<file path="src/rtl/mfp_seq_divider_pkg.sv">
// Shared types and helpers for the sequential fixed-point divider.
// Holds the FSM encoding and the saturation-limit helpers.
package mfp_seq_divider_pkg;

    typedef enum logic [1:0] {
        StIdle = 2'd0,
        StCalc = 2'd1,
        StFix  = 2'd2,
        StDone = 2'd3
    } div_state_e;

    function automatic longint sat_max(input int unsigned w, input bit is_unsigned);
        return is_unsigned ? (longint'(1) << w) - 1 : (longint'(1) << (w - 1)) - 1;
    endfunction

    function automatic longint sat_min(input int unsigned w, input bit is_unsigned);
        return is_unsigned ? longint'(0) : -(longint'(1) << (w - 1));
    endfunction

    // Counter width for n iterations; never below one bit.
    function automatic int unsigned cnt_width(input int unsigned n);
        return (n > 1) ? $clog2(n) : 1;
    endfunction

endpackage

</file>
<file path="src/rtl/mfp_seq_divider_if.sv">
// Operand/result handshake bundle of the divider.
// The master side supplies operands and consumes results.
interface mfp_seq_divider_if #(
    parameter int unsigned NumW = 8,
    parameter int unsigned DenW = 8,
    parameter int unsigned OutW = 8
) ();

    logic            in_valid;
    logic            in_ready;
    logic [NumW-1:0] num;
    logic [DenW-1:0] den;
    logic            out_valid;
    logic            out_ready;
    logic [OutW-1:0] quo;
    logic            ovf;
    logic            dz;

    modport master (
        output in_valid, num, den, out_ready,
        input  in_ready, out_valid, quo, ovf, dz
    );

    modport slave (
        input  in_valid, num, den, out_ready,
        output in_ready, out_valid, quo, ovf, dz
    );

endinterface

</file>
<file path="src/rtl/mfp_seq_divider_sat.sv">
// Clamps a signed (or unsigned) value into OutW bits and flags clipping.
// Works for any InW/OutW ratio by comparing in a common widened domain.
module mfp_seq_divider_sat
    import mfp_seq_divider_pkg::*;
#(
    parameter int unsigned InW        = 9,
    parameter int unsigned OutW       = 8,
    parameter bit          IsUnsigned = 1'b0
) (
    input  logic [InW-1:0]  val_i,
    output logic [OutW-1:0] val_o,
    output logic            ovf_o
);

    localparam int unsigned W = ((InW > OutW) ? InW : OutW) + 1;
    localparam logic signed [W-1:0] MaxV = W'(sat_max(OutW, IsUnsigned));
    localparam logic signed [W-1:0] MinV = W'(sat_min(OutW, IsUnsigned));

    logic signed [W-1:0] ext;

    always_comb begin
        ext   = IsUnsigned ? $signed({{(W - InW){1'b0}}, val_i})
                           : $signed({{(W - InW){val_i[InW-1]}}, val_i});
        val_o = ext[OutW-1:0];
        ovf_o = 1'b0;
        if (ext > MaxV) begin
            val_o = MaxV[OutW-1:0];
            ovf_o = 1'b1;
        end else if (ext < MinV) begin
            val_o = MinV[OutW-1:0];
            ovf_o = 1'b1;
        end
    end

endmodule

</file>
<file path="src/rtl/mfp_seq_divider.sv">
// Iterative radix-2 restoring divider: quo = trunc0((num << FracW) / den),
// one quotient bit per cycle, saturated to OutW with overflow/divide-by-zero flags.
module mfp_seq_divider
    import mfp_seq_divider_pkg::*;
#(
    parameter int unsigned NumW       = 8,
    parameter int unsigned DenW       = 8,
    parameter int unsigned OutW       = 8,
    parameter int unsigned FracW      = 0,
    parameter bit          IsUnsigned = 1'b0
) (
    input logic clk_i,
    input logic rst_ni,
    mfp_seq_divider_if.slave bus
);

    localparam int unsigned N    = NumW + FracW;
    localparam int unsigned CntW = cnt_width(N);
    localparam logic [OutW-1:0] QuoMax = OutW'(sat_max(OutW, IsUnsigned));
    localparam logic [OutW-1:0] QuoMin = OutW'(sat_min(OutW, IsUnsigned));

    div_state_e      state_q, state_d;
    logic [CntW-1:0] cnt_q, cnt_d;
    logic [N-1:0]    dq_q, dq_d;      // dividend shifts out the top, quotient shifts in below
    logic [DenW:0]   rem_q, rem_d;
    logic [DenW:0]   den_q, den_d;
    logic            sign_q, sign_d;
    logic [OutW-1:0] quo_q, quo_d;
    logic            ovf_q, ovf_d;
    logic            dz_q, dz_d;

    logic            num_neg, den_neg;
    logic [NumW:0]   num_ext, num_mag;
    logic [DenW:0]   den_ext, den_mag;
    logic [DenW:0]   rem_sh;
    logic            ge;
    logic [N:0]      sat_in;
    logic [OutW-1:0] sat_out;
    logic            sat_ovf;

    always_comb begin
        num_neg = !IsUnsigned && bus.num[NumW-1];
        den_neg = !IsUnsigned && bus.den[DenW-1];
        num_ext = {num_neg, bus.num};
        den_ext = {den_neg, bus.den};
        num_mag = num_neg ? -num_ext : num_ext;
        den_mag = den_neg ? -den_ext : den_ext;
        rem_sh  = (DenW + 1)'({rem_q, dq_q[N-1]});
        ge      = (rem_sh >= den_q);
        sat_in  = sign_q ? -{1'b0, dq_q} : {1'b0, dq_q};
    end

    mfp_seq_divider_sat #(
        .InW        (N + 1),
        .OutW       (OutW),
        .IsUnsigned (IsUnsigned)
    ) u_sat (
        .val_i (sat_in),
        .val_o (sat_out),
        .ovf_o (sat_ovf)
    );

    always_comb begin
        state_d = state_q;
        cnt_d   = cnt_q;
        dq_d    = dq_q;
        rem_d   = rem_q;
        den_d   = den_q;
        sign_d  = sign_q;
        quo_d   = quo_q;
        ovf_d   = ovf_q;
        dz_d    = dz_q;
        unique case (state_q)
            StIdle: begin
                if (bus.in_valid) begin
                    dq_d    = N'(num_mag) << FracW;
                    den_d   = den_mag;
                    sign_d  = num_neg ^ den_neg;
                    rem_d   = '0;
                    cnt_d   = CntW'(N - 1);
                    state_d = StCalc;
                end
            end
            StCalc: begin
                rem_d = ge ? rem_sh - den_q : rem_sh;
                dq_d  = N'({dq_q, ge});
                cnt_d = cnt_q - 1'b1;
                if (cnt_q == '0) state_d = StFix;
            end
            StFix: begin
                if (den_q == '0) begin
                    quo_d = sign_q ? QuoMin : QuoMax;
                    ovf_d = 1'b1;
                    dz_d  = 1'b1;
                end else begin
                    quo_d = sat_out;
                    ovf_d = sat_ovf;
                    dz_d  = 1'b0;
                end
                state_d = StDone;
            end
            StDone: begin
                if (bus.out_ready) state_d = StIdle;
            end
            default: state_d = StIdle;
        endcase
    end

    always_ff @(posedge clk_i) begin
        if (!rst_ni) begin
            state_q <= StIdle;
            cnt_q   <= '0;
            dq_q    <= '0;
            rem_q   <= '0;
            den_q   <= '0;
            sign_q  <= 1'b0;
            quo_q   <= '0;
            ovf_q   <= 1'b0;
            dz_q    <= 1'b0;
        end else begin
            state_q <= state_d;
            cnt_q   <= cnt_d;
            dq_q    <= dq_d;
            rem_q   <= rem_d;
            den_q   <= den_d;
            sign_q  <= sign_d;
            quo_q   <= quo_d;
            ovf_q   <= ovf_d;
            dz_q    <= dz_d;
        end
    end

    assign bus.in_ready  = (state_q == StIdle);
    assign bus.out_valid = (state_q == StDone);
    assign bus.quo       = quo_q;
    assign bus.ovf       = ovf_q;
    assign bus.dz        = dz_q;

endmodule

</file>
<file path="src/flat_wrapper.sv">
// flat-port wrapper written by rule: the top's interface ports become plain ports
module mfp_seq_divider_flat import mfp_seq_divider_pkg::*;
#(
    parameter int unsigned NumW       = 8,
    parameter int unsigned DenW       = 8,
    parameter int unsigned OutW       = 8,
    parameter int unsigned FracW      = 0,
    parameter bit          IsUnsigned = 1'b0
)
  (clk_i, rst_ni, bus_in_valid, bus_num, bus_den, bus_out_ready, bus_in_ready, bus_out_valid, bus_quo, bus_ovf, bus_dz);
  mfp_seq_divider_if #(.NumW(NumW), .DenW(DenW), .OutW(OutW)) bus_i ();
  input logic clk_i;
  input logic rst_ni;
  input wire logic [$bits(bus_i.in_valid)-1:0] bus_in_valid;
  input wire logic [$bits(bus_i.num)-1:0] bus_num;
  input wire logic [$bits(bus_i.den)-1:0] bus_den;
  input wire logic [$bits(bus_i.out_ready)-1:0] bus_out_ready;
  output wire logic [$bits(bus_i.in_ready)-1:0] bus_in_ready;
  output wire logic [$bits(bus_i.out_valid)-1:0] bus_out_valid;
  output wire logic [$bits(bus_i.quo)-1:0] bus_quo;
  output wire logic [$bits(bus_i.ovf)-1:0] bus_ovf;
  output wire logic [$bits(bus_i.dz)-1:0] bus_dz;
  assign bus_i.in_valid = bus_in_valid;
  assign bus_i.num = bus_num;
  assign bus_i.den = bus_den;
  assign bus_i.out_ready = bus_out_ready;
  assign bus_in_ready = bus_i.in_ready;
  assign bus_out_valid = bus_i.out_valid;
  assign bus_quo = bus_i.quo;
  assign bus_ovf = bus_i.ovf;
  assign bus_dz = bus_i.dz;
  mfp_seq_divider #(.NumW(NumW), .DenW(DenW), .OutW(OutW), .FracW(FracW), .IsUnsigned(IsUnsigned)) u_core (.clk_i(clk_i), .rst_ni(rst_ni), .bus(bus_i));
endmodule
</file>
<file path="config.mk">
export PLATFORM = asap7
export DESIGN_NAME = mfp_seq_divider_flat
export DESIGN_NICKNAME = d
export VERILOG_FILES = /design/src/rtl/mfp_seq_divider_pkg.sv /design/src/rtl/mfp_seq_divider_if.sv /design/src/rtl/mfp_seq_divider_sat.sv /design/src/rtl/mfp_seq_divider.sv /design/src/flat_wrapper.sv
export SDC_FILE = /design/constraint.sdc
export NUM_CORES = 1
export LEC_CHECK = 0
export BUFFER_PORTS_ARGS = -buffer_cell BUFx2_ASAP7_75t_R
export CAP_MARGIN = 20
export CORE_ASPECT_RATIO = 1.4
export CORE_UTILIZATION = 35
export CORNER = BC
export CTS_CLUSTER_DIAMETER = 25
export DETAILED_ROUTE_END_ITERATION = 7
export SLEW_MARGIN = 20
export SYNTH_ARGS = -nofsm -noshare
export SYNTH_HDL_FRONTEND = slang
export SYNTH_SLANG_ARGS = --single-unit
</file>
<file path="constraint.sdc">
# times in ps, capacitances in fF
create_clock -name clk_i -period 232 [get_ports clk_i]
set_input_delay 23.2 -clock clk_i [delete_from_list [all_inputs] [get_ports clk_i]]
set_output_delay 23.2 -clock clk_i [all_outputs]
set_load 5 [all_outputs]
</file>
# [Word level (Yosys, flattened, before mapping)]
# Cells that the tools add are included.
[totals] regBits=41 input_bits=20 word_cells=53
[classes] n_addsub=5 n_lt_le_gt_ge=3 n_eq_ne=6 muxes=22 bitwise_logic=1 reduce_logical=7
[op_table] cell="$mux 8" count=8
[op_table] cell="$pmux 8 s2" count=2
[op_table] cell="$mux 9" count=2
[op_table] cell="$ge 9x9->1" count=1
[op_table] cell="$gt 9x8->1 const B" count=1
[op_table] cell="$logic_not 9->1" count=1
[op_table] cell="$lt 9x8->1 const B" count=1
[op_table] cell="$neg 8->9" count=1
[op_table] cell="$neg 9->9" count=1
[op_table] cell="$neg 8->8" count=1
[op_table] cell="$pmux 2 s4" count=1
[op_table] cell="$sub 8x8->8" count=1
[op_table] cell="$mux 2" count=3
[op_table] cell="$pmux 3 s2" count=1
[op_table] cell="$eq 2x2->1 const B" count=2
[op_table] cell="$mux 1" count=4
[op_table] cell="$ne 2x2->1 const B" count=2
[op_table] cell="$reduce_and 2->1" count=2
[op_table] cell="$logic_not 3->1" count=1
[op_table] cell="$mux 3" count=1
[op_table] cell="$reduce_and 3->1" count=1
[op_table] cell="$sub 3x1->3 const B" count=1
[op_table] cell="$eq 2x1->1 const B" count=1
[op_table] cell="$logic_not 2->1" count=1
[op_table] cell="3 further kinds" count=3

# [Logic depth before layout (Yosys ltp)]
# Gate-level depths: netlist (run 1).
[depth] word_depth=6 depth_mapped=9

# [Cells and area by module]
# From an unflattened synthesis (run 1), not the netlist that was laid out.
[hier_totals] hier_cells=349 hier_area_um2=43.900
[modules_own_cells] mod="mfp_seq_divider" instances=1 cells_each=338 area_each_um2=42.530 seq_area_each_um2=11.664
[modules_own_cells] mod="mfp_seq_divider_sat" instances=1 cells_each=11 area_each_um2=1.371 seq_area_each_um2=0.000

# [Least setup slack after synthesis (run 1)]
# Ideal clock, no wire load.
[synth_timing] kind="reg-to-reg" start="register u_core.den_q[5]" end="register u_core.rem_q[0]" setup_time_ps=9.2 arrival_time_ps=206.7 t_required_ps=222.8 slack_ps=16.2 stages_incl_launch_ff=8 n_path_buf=0 synth_period_minus_slack_ps=215.8 cell_sequence="DFFHQNx1 XNOR2x1 AND4x2 AO221x1 AOI211x1 OR2x2 OR3x1 AO32x1"
[synth_between] elab_chain_len=3
[synth_lines] element="start, declared" line="mfp_seq_divider.sv:26" rtl="logic [DenW:0] den_q, den_d;"
[synth_lines] element="start signal, assigned" line="mfp_seq_divider.sv:125" rtl="den_q <= den_d;"
[synth_lines] element="$ge 9x9->1" line="mfp_seq_divider.sv:49" rtl="ge = (rem_sh >= den_q);"
[synth_lines] element="$mux 8" line="mfp_seq_divider.sv:85" rtl="rem_d = ge ? rem_sh - den_q : rem_sh;"
[synth_lines] element="$pmux 8 s2" line="mfp_seq_divider.sv:73" rtl="unique case (state_q)"
[synth_lines] element="end signal, assigned" line="mfp_seq_divider.sv:124" rtl="rem_q <= rem_d;"
[synth_lines] element="end, declared" line="mfp_seq_divider.sv:25" rtl="logic [DenW:0] rem_q, rem_d;"
# No other way between the ends.
# A chain may end at the register's enable or synchronous reset.

# [Worst setup path in the final report (run 1)]
[layout_timing] start="register u_core.den_q[2]" end="register u_core.rem_q[0]"
# The elaborated chain is that of the path after synthesis.

==> results of run 1 <==
## where the power goes
part	switching [W]	total, W	internal [W]
Combinational	0.000253	0.000524	0.000271
Sequential	0.0000397	0.000360	0.000321
Clock	0.0000949	0.000235	0.000140
Total	0.000387	0.00112	0.000732
## per-layer routing
| metal | global-route usage | up-vias | routed length [um] |
|---|---|---|---|
| M3 | 0.138 | 107 | 415 |
| M4 | 0.0155 | 18 | 41 |
| M5 | 0.0179 | 0 | 21 |
| M2 | 0.120 | 1544 | 288 |
| M6 | 0 | 0 | 0 |
| M7 | 0 | - | 0 |
| M1 | - | 1171 | - |
## stage by stage
stage	hold WS, ps	setup slack (ps)	area, um^2	total power (W)
2_1_floorplan	30.0	16.2	39.3	0.000822
3_3_place_gp	44.3	15.3	44.1	0.000890
3_5_place_dp	44.0	10.3	44.1	0.000893
4_1_cts	1.03	15.5	45.5	0.00112
5_1_grt	1.22	7.73	45.5	0.00115
6_report	2.09	15.6	45.5	0.00112
## layout by cell type (no fill, tap or decap), types with 2 or more instances in the layout
cell type,n
AND2x2,18
AND3x1,19
AND4x1,10
AO21x1,16
AO221x1,7
AO22x1,10
AO32x1,4
AOI211x1,2
AOI21x1,2
BUFx2,32
BUFx3,12
BUFx4,5
DFFHQNx1,40
INVx1,37
NAND2x1,21
NOR2x1,9
OA211x2,16
OA21x2,17
OA222x2,2
OAI21x1,3
OAI22x1,4
OR2x2,5
OR3x1,16
XNOR2x1,2
XNOR2x2,20
XOR2x2,9
## synthesized netlist by cell type (all sizes together)
library cell	number
OA21	17
AOI21	2
OA222	2
AO21	16
OR4	1
OR3	17
AO32	4
INV	38
AND3	19
MAJ	1
NAND2	21
OR5	1
XNOR2	22
NOR3	1
OAI21	3
NOR2	10
OA211	16
AO221	7
OA22	1
XOR2	9
AND4	11
BUF	15
OR2	5
AOI221	1
DFFHQN	40
AND2	18
FA	1
OAI22	4
AOI211	2
AO22	10
## tightest hold or removal path: cells and delay by family
family,cells,cell delay (ps)
AND/OR/NAND/NOR,1,14
buffers and inverters,1,12
AO/OA/AOI/OAI,1,7
## sequential cells by signal, indices dropped and copies added, names as in the netlist
name	flops
u_core.rem_q	8
u_core.den_q	8
u_core.sign_q	1
u_core.bus.ovf	1
u_core.bus.quo	8
u_core.bus.dz	1
u_core.dq_q	8
u_core.cnt_q	3
u_core.state_q	2
## kinds of logic (layout without fill, tap and decap cells)
family                     Yosys count  in the layout  share of synthesized area
AOI/OAI and AO/OA                   85             85                      0.255
xor gates and xnor gates            31             31                      0.127
adders and majority gates            2              2                    0.00853
buffers and inverters               53             90                     0.0716
DFF                                 40             40                      0.297
and+or+nand+nor                    104            104                      0.241
## final cells by class
type                            instances  area, um^2
Clock buffer                            7        1.18
Clock inverter                          1      0.0729
Fill cell                             583        65.2
Inverter                               38        1.68
Multi-Input combinational cell        222        24.8
Sequential cell                        40        11.7
Tap cell                               92        2.68
Timing Repair Buffer                   44        3.38
## how the worst min path moves through the flow
| stage | start | end | slack, ps | cells past startpoint |
|---|---|---|---|---|
| detailed placement | bus_out_ready | u_core.state_q[0] | 44 | 3 |
| global placement | bus_out_ready | u_core.state_q[0] | 44 | 3 |
| finish | bus_num[6] | u_core.dq_q[7] | 2 | 3 |
| global route | bus_den[0] | u_core.den_q[0] | 1 | 2 |
| floorplan | bus_num[5] | u_core.dq_q[7] | 30 | 2 |
| CTS | bus_num[6] | u_core.dq_q[7] | 1 | 3 |
==> metrics.yaml, run 1 <==
critical_path:
  cp_top_family: "compound AO/OA/AOI/OAI gates"
  r2r_setup_slk_ps: 16
  cp.depth: 7
  crit_path_max_fanout: 7
  critPathKind: "reg -> reg"
  regToRegEndpoint: "u_core.rem_q[0]"
  regToRegStartpoint: "u_core.den_q[2]"
  crit_buf_inv: 1
  setup.worst_path.start: "u_core.den_q[2]"
  crit_end: "u_core.rem_q[0]"
  critPathLaunchType: "flip-flop"
  cp_data_required_time_ps: 276
  timing.critical_path.slowest_cell_delay_ps: 50
  timing.critical_path.cells: "INVx1 > OA211x2 > AOI221x1 > AOI211x1 > OR2x2 > OR3x1 > AO32x1"
  cp_data_arrival_time_ps: 260
  worstSetupEndpointType: "flip-flop"
  r2r_cells: 7
  critPathSlowestCell: "DFFHQNx1"
clock_network:
  clkTransAtPathRegs_ps: 19
  clock_latency_ps: 43
  cts_tree: "done"
  cts_hold_repair.buffers: 1
  clock_path_buffers: 2
  clock_tree.htree_level_count: 2
  numClockSinks: 40
  cts_root_buffer: "BUFx4"
  cts_setup_buffers: 0
  ctsResizeCount: 0
  cts-buffers-inserted: 5
sta:
  unrepaired_setup_endpoints_after_global_routing: "false"
  worst_pin_slew_ps: 95.9
  finalCritPeriodShare: 0.933
  timing.final.crit_period_ps: 216
  fmaxAchievable_mhz: 4620
  fin_worst_skew_ps: 2.92
  tns_ps: 0
  number_of_pins_with_negative_max_slew_slack_in_the_final_report: 0
  setup-violations-final: 0
  slew-limit-headroom: 0.700
  timing_hold_violations_final: 0
place:
  port_buffers: 31
  placed_cells: 435
  dpl.hpwl_um: 611
  gp_congestion: 0.544
grt:
  first_global_vias: 2765
  grt-ovfl-total: 0
  grt_start_max_net_pins: 24
  first_pass_grt_wire_length_um: 1260
  globalRouteTotalUtil: 0.0608
run_status:
  status: "complete, no violations"
synth:
  synth.net_count: 336
  synth_top_cell_area_share: 0.297
  post_synth_instance_area_um2: 39.3
  yosys_register_bits: 40
  postSynthCellCount: 315
  synth_seq_area_share: 0.297
  synth_cell_types: 36
  yosysWarningCount: 1
  cells_taking_the_most_area_after_synthesis: "DFFHQNx1 (30%), XNOR2x2 (8.2%), OA211x2 (4.7%), NAND2x1 (4.7%), OA21x2 (4.4%)"
  cell_accounting_for_the_most_synthesized_area: "DFFHQNx1"
  post_synth.cell_area_avg_um2: 0.125
floorplan:
  design.portCount: 32
  coreArea_um2: 111
  floorplan.die.width_um: 11.0
  floorplan.die.height_um: 14.5
  fp.dieArea_um2: 159
  start_util: 0.355
  row_count: 46
finish:
  post_route_cells_drive_above_1_share: 0.412
  antenna_cells: 0
  layoutNonFillerInstCount: 444
  post-route-util: 0.411
  finish.net_count: 372
  area_growth_pct: 15.7
detailed_routing:
  detailed_routing_iteration_count_for_the_pre_antenna_repair_pass: 4
  postRouteWirelength_um: 766
  detail-route-antenna-nets: 0
  drc: 0
  routed_wire_length_per_instance_um: 1.73
  initialDrtViolationCount: 54
  route.vias.total: 2840
  vias_per_cell: 6.40
pwr:
  p_per_area_mw_per_mm2: 24600
  total_leakage_power_nw: 29.5
  max-vdd-ir-drop_mv: 6.13
job:
  maxCapViolations: 0
hold_path:
  min_path_type: "in -> reg"
No activity file was read; power rests on OpenSTA's default activity.
==> run 2: changes to the inputs <==
- CTS_BUF_LIST: unset -> BUFx4_ASAP7_75t_R
==> metrics.yaml, run 2 (synthesized netlist as in run 1, its figures left out) <==
pwr:
  p_sw_w: 0.000388
  flop_pwr_share: 0.347
  total_leakage_power_nw: 28.9
  power.share.combinational: 0.506
  p_per_area_mw_per_mm2: 23100
  clock_power_share: 0.147
  cellInternalPower_w: 0.000650
  netSwitchingFraction: 0.374
  max-vdd-ir-drop_mv: 5.03
detailed_routing:
  detailed_routing_iteration_count_for_the_pre_antenna_repair_pass: 3
  initialDrtViolationCount: 45
  routed_wire_length_per_instance_um: 1.74
  drc: 0
  vias_per_cell: 6.44
  route.vias.total: 2858
  postRouteWirelength_um: 771
  detail-route-antenna-nets: 0
hold_path:
  min_delay_src: "bus_num[6]"
  hold_depth: 3
  min_path_type: "in -> reg"
critical_path:
  crit_path_max_fanout: 10
  worstSetupEndpointType: "flip-flop"
  cp_data_required_time_ps: 265
  cp_data_arrival_time_ps: 252
  regToRegStartpoint: "u_core.den_q[2]"
  setup.worst_path.start: "u_core.den_q[2]"
  critPathKind: "reg -> reg"
  critPathLaunchType: "flip-flop"
  r2r_cells: 7
clock_network:
  cts_tree: "done"
  clkTransAtPathRegs_ps: 19
  cts_root_buffer: "BUFx4"
  numClockSinks: 40
  clock_latency_ps: 43
  clock_tree.htree_level_count: 2
  ctsResizeCount: 0
  clock_path_buffers: 2
  cts-buffers-inserted: 5
sta:
  fmaxAchievable_mhz: 4560
  unrepaired_setup_endpoints_after_global_routing: "false"
  tns_ps: 0
  timing.final.crit_period_ps: 219
  timing.hold.ws_ps: 2.05
  setup-violations-final: 0
  slew-limit-headroom: 0.700
  finalCritPeriodShare: 0.944
  fin_worst_skew_ps: 2.57
  number_of_pins_with_negative_max_slew_slack_in_the_final_report: 0
  worst_pin_slew_ps: 96.1
  timing_hold_violations_final: 0
place:
  port_buffers: 31
  gp_congestion: 0.544
  place_area_um2: 44.1
  placed_cells: 435
  dpl.hpwl_um: 611
grt:
  grt_util_m3: 0.139
  grt_start_max_net_pins: 24
  grt-ovfl-total: 0
  gr-usage-m4: 0.0155
  globalRouteTotalUtil: 0.0610
  first_global_vias: 2779
  grtUsagem2: 0.120
  first_pass_grt_wire_length_um: 1260
  grt_max_usage_layer: "M3"
floorplan:
  floorplan.die.width_um: 11.0
  fp.dieArea_um2: 159
  coreArea_um2: 111
  design.portCount: 32
  start_util: 0.355
  row_count: 46
  floorplan.die.height_um: 14.5
finish:
  finish.net_count: 372
  antenna_cells: 0
  final_cell_area_um2: 45.0
  area_growth_pct: 14.4
  layout.cells.most_common_list: "DFFHQNx1 (40), INVx1 (37), BUFx2 (32)"
  final_common_cell: "DFFHQNx1"
  post_route_cells_drive_above_1_share: 0.412
  post-route-util: 0.406
  nFillCells: 581
  layoutNonFillerInstCount: 444
run_status:
  status: "complete, no violations"
job:
  maxCapViolations: 0
==> run 2: cell types whose count changed in the layout (fill, tap and decap cells not counted) <==
| cell | before | now |
|---|---|---|
| BUFx12 | 1 | 0 |
| BUFx24 | 1 | 0 |
| INVx2 | 1 | 2 |
| INVx4 | 0 | 1 |
==> run 2: power groups by stage <==
| stage | registers (W) | logic (W) | clock network [W] |
|---|---|---|---|
| after floorplan | 0.000366 | 0.000456 | 0 |
| after global placement | 0.000371 | 0.000519 | 0 |
| after detailed placement | 0.000371 | 0.000522 | 0 |
| after CTS | 0.000361 | 0.000523 | 0.000155 |
| after global routing | 0.000364 | 0.000545 | 0.000161 |
| final | 0.000361 | 0.000525 | 0.000153 |
==> run 2: area by class of cell <==
| cell class | instances | area, um^2 | area share |
|---|---|---|---|
| multi-input combinational | 222 | 24.8 | 0.552 |
| timing repair buffer | 44 | 3.38 | 0.0753 |
| clock inverter | 3 | 0.219 | 0.00487 |
| tap | 92 | 2.68 | 0.0597 |
| clock buffer | 5 | 0.510 | 0.0114 |
| sequential | 40 | 11.7 | 0.259 |
| inverter | 38 | 1.68 | 0.0373 |
==> run 2: metal layers <==
metal	wire [um]	part of all wire
M2	288	0.37
M3	416	0.54
M4	45	0.058
M5	21	0.027
M6	0	0
M7	0	0
==> run 2: stage by stage <==
stage | setup WS, ps | total power [W]
after floorplan | 16.2 | 0.000822
after global placement | 15.3 | 0.000890
after detailed placement | 10.3 | 0.000893
after CTS | 15.2 | 0.00104
after global routing | 6.52 | 0.00107
final | 12.9 | 0.00104
==> run 2: worst paths after layout <==
check | endpoint | slack (ps)
max | u_core.rem_q[5] | 13
min | u_core.dq_q[7] | 2
max reg2reg | u_core.rem_q[5] | 13
min reg2reg | u_core.bus.quo[5] | 46
==> run 2: timing repair <==
item | 4_1_cts | 5_1_grt
endpoints found under the hold margin | 1 | 0
setup endpoints to repair | 0 | 0
hold buffers | 1 | 0
setup buffers | 0 | 0
==> run 2: worst max-delay path, cell delays in order, from the launching register on <==
cell	delay [ps]
DFFHQNx1	50
INVx1	17
OA211x2	27
AOI221x1	23
AOI211x1	27
NOR2x2	23
AND3x1	22
AO221x1	18
